$ cat src/rtl/alu_exec_sequencer.sv
// Issue/writeback sequencer around the 8-bit combinational ALU: regfile, operand latches, flags.
// Optional macro ALU_EXEC_DIVZERO_TRAP_EN suppresses divide-by-zero writeback and pulses div_trap.
module alu_exec_sequencer #(
  parameter int unsigned NREGS  = 4,
  parameter int unsigned RA_W   = $clog2(NREGS),
  parameter int unsigned DATA_W = 8
) (
  input  logic              clk,
  input  logic              rst,
  input  logic              ld_valid,
  input  logic [RA_W-1:0]   ld_addr,
  input  logic [DATA_W-1:0] ld_data,
  input  logic              instr_valid,
  output logic              instr_ready,
  input  logic [3:0]        instr_opcode,
  input  logic [RA_W-1:0]   instr_rd,
  input  logic [RA_W-1:0]   instr_rs1,
  input  logic [RA_W-1:0]   instr_rs2,
  output logic [DATA_W-1:0] alu_a,
  output logic [DATA_W-1:0] alu_b,
  output logic [3:0]        alu_opcode,
  input  logic [DATA_W-1:0] alu_result,
  input  logic              alu_c,
  input  logic              alu_z,
  input  logic              alu_v,
  input  logic              alu_n,
  output logic [3:0]        flags_q,
  output logic              done,
  output logic              div_trap,
  input  logic [RA_W-1:0]   dbg_addr,
  output logic [DATA_W-1:0] dbg_data
);

  localparam logic [3:0] OpCmp = 4'hF;

  typedef enum logic [1:0] {StIdle, StExec, StWb} state_e;

  state_e state_q, state_d;

  logic [DATA_W-1:0] rf_q [NREGS];
  logic [3:0]        op_q;
  logic [RA_W-1:0]   rd_q;
  logic [DATA_W-1:0] a_q, b_q;
  logic [DATA_W-1:0] res_q;
  logic [3:0]        cap_flags_q;

  logic              accept;
  logic              rf_we;
  logic [RA_W-1:0]   rf_waddr;
  logic [DATA_W-1:0] rf_wdata;
  logic              flags_we;
  logic              trap_hit;

`ifdef ALU_EXEC_DIVZERO_TRAP_EN
  // DIV/MOD by zero: keep rd intact, flags still reflect the ALU's overflow marker
  assign trap_hit = ((op_q == 4'h4) || (op_q == 4'h5)) && (b_q == '0);
`else
  assign trap_hit = 1'b0;
`endif

  assign alu_a      = a_q;
  assign alu_b      = b_q;
  assign alu_opcode = op_q;
  assign dbg_data   = rf_q[dbg_addr];

  always_ff @(posedge clk) begin
    if (rst) begin
      state_q <= StIdle;
    end else begin
      state_q <= state_d;
    end
  end

  always_comb begin
    state_d     = state_q;
    instr_ready = 1'b0;
    accept      = 1'b0;
    done        = 1'b0;
    div_trap    = 1'b0;
    rf_we       = 1'b0;
    rf_waddr    = ld_addr;
    rf_wdata    = ld_data;
    flags_we    = 1'b0;
    unique case (state_q)
      StIdle: begin
        // A direct load owns the cycle; the instruction waits
        instr_ready = !ld_valid && !rst;
        accept      = instr_ready && instr_valid;
        rf_we       = ld_valid;
        if (accept) begin
          state_d = StExec;
        end
      end
      StExec: begin
        state_d = StWb;
      end
      StWb: begin
        done     = 1'b1;
        div_trap = trap_hit;
        flags_we = 1'b1;
        rf_we    = (op_q != OpCmp) && !trap_hit;
        rf_waddr = rd_q;
        rf_wdata = res_q;
        state_d  = StIdle;
      end
      default: begin
        state_d = StIdle;
      end
    endcase
  end

  always_ff @(posedge clk) begin
    if (rst) begin
      for (int i = 0; i < NREGS; i++) begin
        rf_q[i] <= '0;
      end
      op_q        <= '0;
      rd_q        <= '0;
      a_q         <= '0;
      b_q         <= '0;
      res_q       <= '0;
      cap_flags_q <= '0;
      flags_q     <= '0;
    end else begin
      if (rf_we) begin
        rf_q[rf_waddr] <= rf_wdata;
      end
      // Operands are sampled at accept, so rd aliasing a source sees the old value
      if (accept) begin
        op_q <= instr_opcode;
        rd_q <= instr_rd;
        a_q  <= rf_q[instr_rs1];
        b_q  <= rf_q[instr_rs2];
      end
      if (state_q == StExec) begin
        res_q       <= alu_result;
        cap_flags_q <= {alu_c, alu_z, alu_v, alu_n};
      end
      if (flags_we) begin
        flags_q <= cap_flags_q;
      end
    end
  end

endmodule
$ cat config.mk
export PLATFORM = ihp-sg13g2
export DESIGN_NAME = alu_exec_sequencer
export DESIGN_NICKNAME = d
export VERILOG_FILES = /design/src/rtl/alu_exec_sequencer.sv
export SDC_FILE = /design/constraint.sdc
export NUM_CORES = 1
export LEC_CHECK = 0
export ABC_AREA = 1
export ABC_CLOCK_PERIOD_IN_PS = 1180
export BUFFER_PORTS_ARGS = -buffer_cell sg13g2_buf_1
export CAP_MARGIN = 20
export CORE_MARGIN = 20
export CORE_UTILIZATION = 50
export DETAILED_ROUTE_END_ITERATION = 7
export PLACE_DENSITY = 0.76
export SYNTH_ARGS = -nofsm -noshare
export SYNTH_HDL_FRONTEND = slang
export SYNTH_SLANG_ARGS = --single-unit
$ cat constraint.sdc
create_clock -name clk -period 1.18 [get_ports clk]
set_input_delay 0.059 -clock clk [delete_from_list [all_inputs] [get_ports clk]]
set_output_delay 0.059 -clock clk [all_outputs]
set_load 0.05 [all_outputs]
==> results.yml <==
clock_tree:
  clockBufferDepth: 2
  clockRootBuffer: "buf_4"
  cts_buffers: 17
  path_clk_slew_ps: 30
  cts_tree: "done"
  htreeDepth: 4
  clk_latency_ps: 330
  clock-sinks: 72
setup_path:
  cp_slowest_stage_delay_ps: 210
  worst_setup_path_end_kind: "flop"
  required_ps: 1390
  crit_buf_inv: 3
  critPathLaunchType: "flop"
  path_delay_family: "simple AND/OR/NAND/NOR gates"
  crit_chain: "inv_4, nand2_2, nand2_2, nand2_2, nor2b_2, nand3_1, buf_2, inv_4, nand2_1, nand2_1"
  path_common_cell: "nand2_2"
  cp.arrival_ps: 1300
  cp_slowest_cell: "dfrbpq_2"
  crit_type: "reg -> reg"
  crit_fanout: 8
layout:
  area_delta_synth_final_pct: 28.7
  diodes: 0
  fin_area_mm2: 0.00921
  final_core_util: 0.682
  drive_above_1_share: 0.0753
  fin_nets: 743
die:
  coreArea_mm2: 0.0135
  die_area_mm2: 0.0255
  die_y_um: 160
  die_x_um: 160
  n_tap_cell: 0
  start_util: 0.530
  rows: 30
  io_pins: 73
yosys:
  yosys_warnings: 1
  yosysSeqAreaShare: 0.493
  synth_area_mm2: 0.00715
  ys_types: 23
  syn_area_per_cell_um2: 14.2
  syn_inst: 505
  synth_flop_cell: "dfrbpq_1"
  synth-seq-cells: 72
power:
  p_total_mw: 5.87
  leakage_nw: 311
  ir_drop_v: 0.0173
  p_per_area_mw_per_mm2: 638
place:
  place_hpwl_um: 12400
  place_ws_ps: 33.8
  place_congestion: 0.551
  portBuffers: 71
  placed_area_mm2: 0.00837
sta:
  fin_crit_sh: 0.921
  finalHoldViolations: 0
  finalSetupViolations: 0
  drv_fanout: 1
  worst_slew_pin_slew_ps: 239
  clock_skew_ps: 9.43
  worst_slack_ps: 92.9
  setup_tns_ps: 0
  report.final.slew_viol_count: 0
  slew_headroom: 0.905
  clock.fmax_mhz: 920
  timing.final.crit_period_ps: 1090
status:
  violations: "max-fanout violations"
  outcome: "finished with violations"
global_route:
  grt_pass1_vias: 3881
  top_usage_layer: "Metal2"
  gr-total-overflow: 0
  grt_pass1_wl_um: 24700
  grt_use_total: 0.0838
  grt_util_metal2: 0.221
  use_metal3: 0.125
  antenna_found_initial: 0
  use_metal4: 0
  grt_max_degree: 17
flow_run:
  maxCapViolCount: 0
routing:
  route.detailed.drc: 0
  first_pass_iters: 5
  drtIter0Drc: 301
  vias: 3959
  post_drt_wl_per_cell_um: 21.9
  viasPerCell: 5.52
  antenna_left: 0
  routed_wl_um: 15700
worst_hold_path:
  worstHoldPathType: "in -> reg"
routing by layer:
layer	part of all wire	wire, um	vias to the layer above
Metal5	0.0012	19	-
Metal4	0.048	748	2
Metal3	0.41	6490	150
Metal2	0.54	8440	1743
Metal1	-	-	2064
flip-flops by register name (all words and copies together), names as in the netlist:
register	flops
alu_a	8
alu_opcode	4
rd_q	2
rf_q	32
cap_flags_q	4
flags_q	4
alu_b	8
res_q	8
state_q	2
cell type report:
cell class | instances | area (um2)
inverter | 64 | 377
clock inverter | 8 | 43.5
tie | 73 | 530
clock buffer | 23 | 435
timing repair buffer | 143 | 1330
fill | 707 | 4290
sequential | 72 | 3530
multi-input combinational | 334 | 2960
power by group:
group	total [mW]	switching [mW]	internal [mW]
registers	3.48	0.0489	3.43
clock network	1.79	0.691	1.10
logic	0.598	0.394	0.205
total	5.87	1.13	4.74
placed cells by master, fill, tap and decap left out:
master,Yosys,layout
nor2b_2,1,1
dlygate4sd3_1,0,19
mux2_1,6,6
buf_8,1,22
nor3_2,1,1
nor2_2,5,6
buf_2,3,4
nor2_1,3,2
nand2_2,7,8
dfrbpq_1,72,70
buf_4,3,3
tiehi,1,72
nand2_1,115,114
a21oi_2,1,1
inv_4,5,5
inv_1,58,66
nor2b_1,2,2
o21ai_1,56,56
a22oi_1,24,24
buf_1,26,118
nand3_1,43,43
a21oi_1,70,70
dfrbpq_2,0,2
tielo,1,1
inv_2,1,1
metrics by stage:
stage	hold WS (ps)	instances
global route	50.7	717
detailed placement	223	663
floorplan	115	576
global placement	220	663
CTS	38.9	713
finish	52.4	717
synthesized netlist by cell type, types with 5 or more instances:
| library cell | instances | area, um2 |
|---|---|---|
| a21oi_1 | 70 | 635 |
| a22oi_1 | 24 | 260 |
| buf_1 | 26 | 189 |
| dfrbpq_1 | 72 | 3530 |
| inv_1 | 58 | 316 |
| inv_4 | 5 | 54.4 |
| mux2_1 | 6 | 109 |
| nand2_1 | 115 | 835 |
| nand2_2 | 7 | 76.2 |
| nand3_1 | 43 | 390 |
| nor2_2 | 5 | 54.4 |
| o21ai_1 | 56 | 508 |
tightest hold or removal path: cells and delay by family:
| family | cells | cell delay [ps] |
|---|---|---|
| buffers and inverters | 2 | 210 |
| and+or+nand+nor | 1 | 70 |
cells by family (layout without fill, tap and decap cells):
group | after synthesis | count (layout) | synth area share
buffers and inverters | 97 | 238 | 0.0923
AOI/OAI and AO/OA | 151 | 151 | 0.198
DFF | 72 | 72 | 0.493
other | 2 | 73 | 0.00203
and+or+nand+nor | 177 | 177 | 0.199
muxes | 6 | 6 | 0.0152
timing repair:
| item | CTS | global route |
|---|---|---|
| hold buffers | 19 | 0 |
| hold endpoints to repair | 18 | 0 |
| resized for setup | 0 | 6 |
| setup endpoints to repair | 0 | 25 |
| setup buffers | 0 | 4 |
final timing paths:
| kind | from | end | slack (ps) | cells after the start |
|---|---|---|---|---|
| setup reg to reg | state_q[0] | rf_q[2][3] | 90 | 10 |
| hold reg to reg | flags_q[2] | flags_q[2] | 290 | 2 |
| hold / removal | rst | state_q[1] | 50 | 3 |
| setup / recovery | state_q[0] | rf_q[2][3] | 90 | 10 |
No activity file was read; power rests on OpenSTA's default activity.
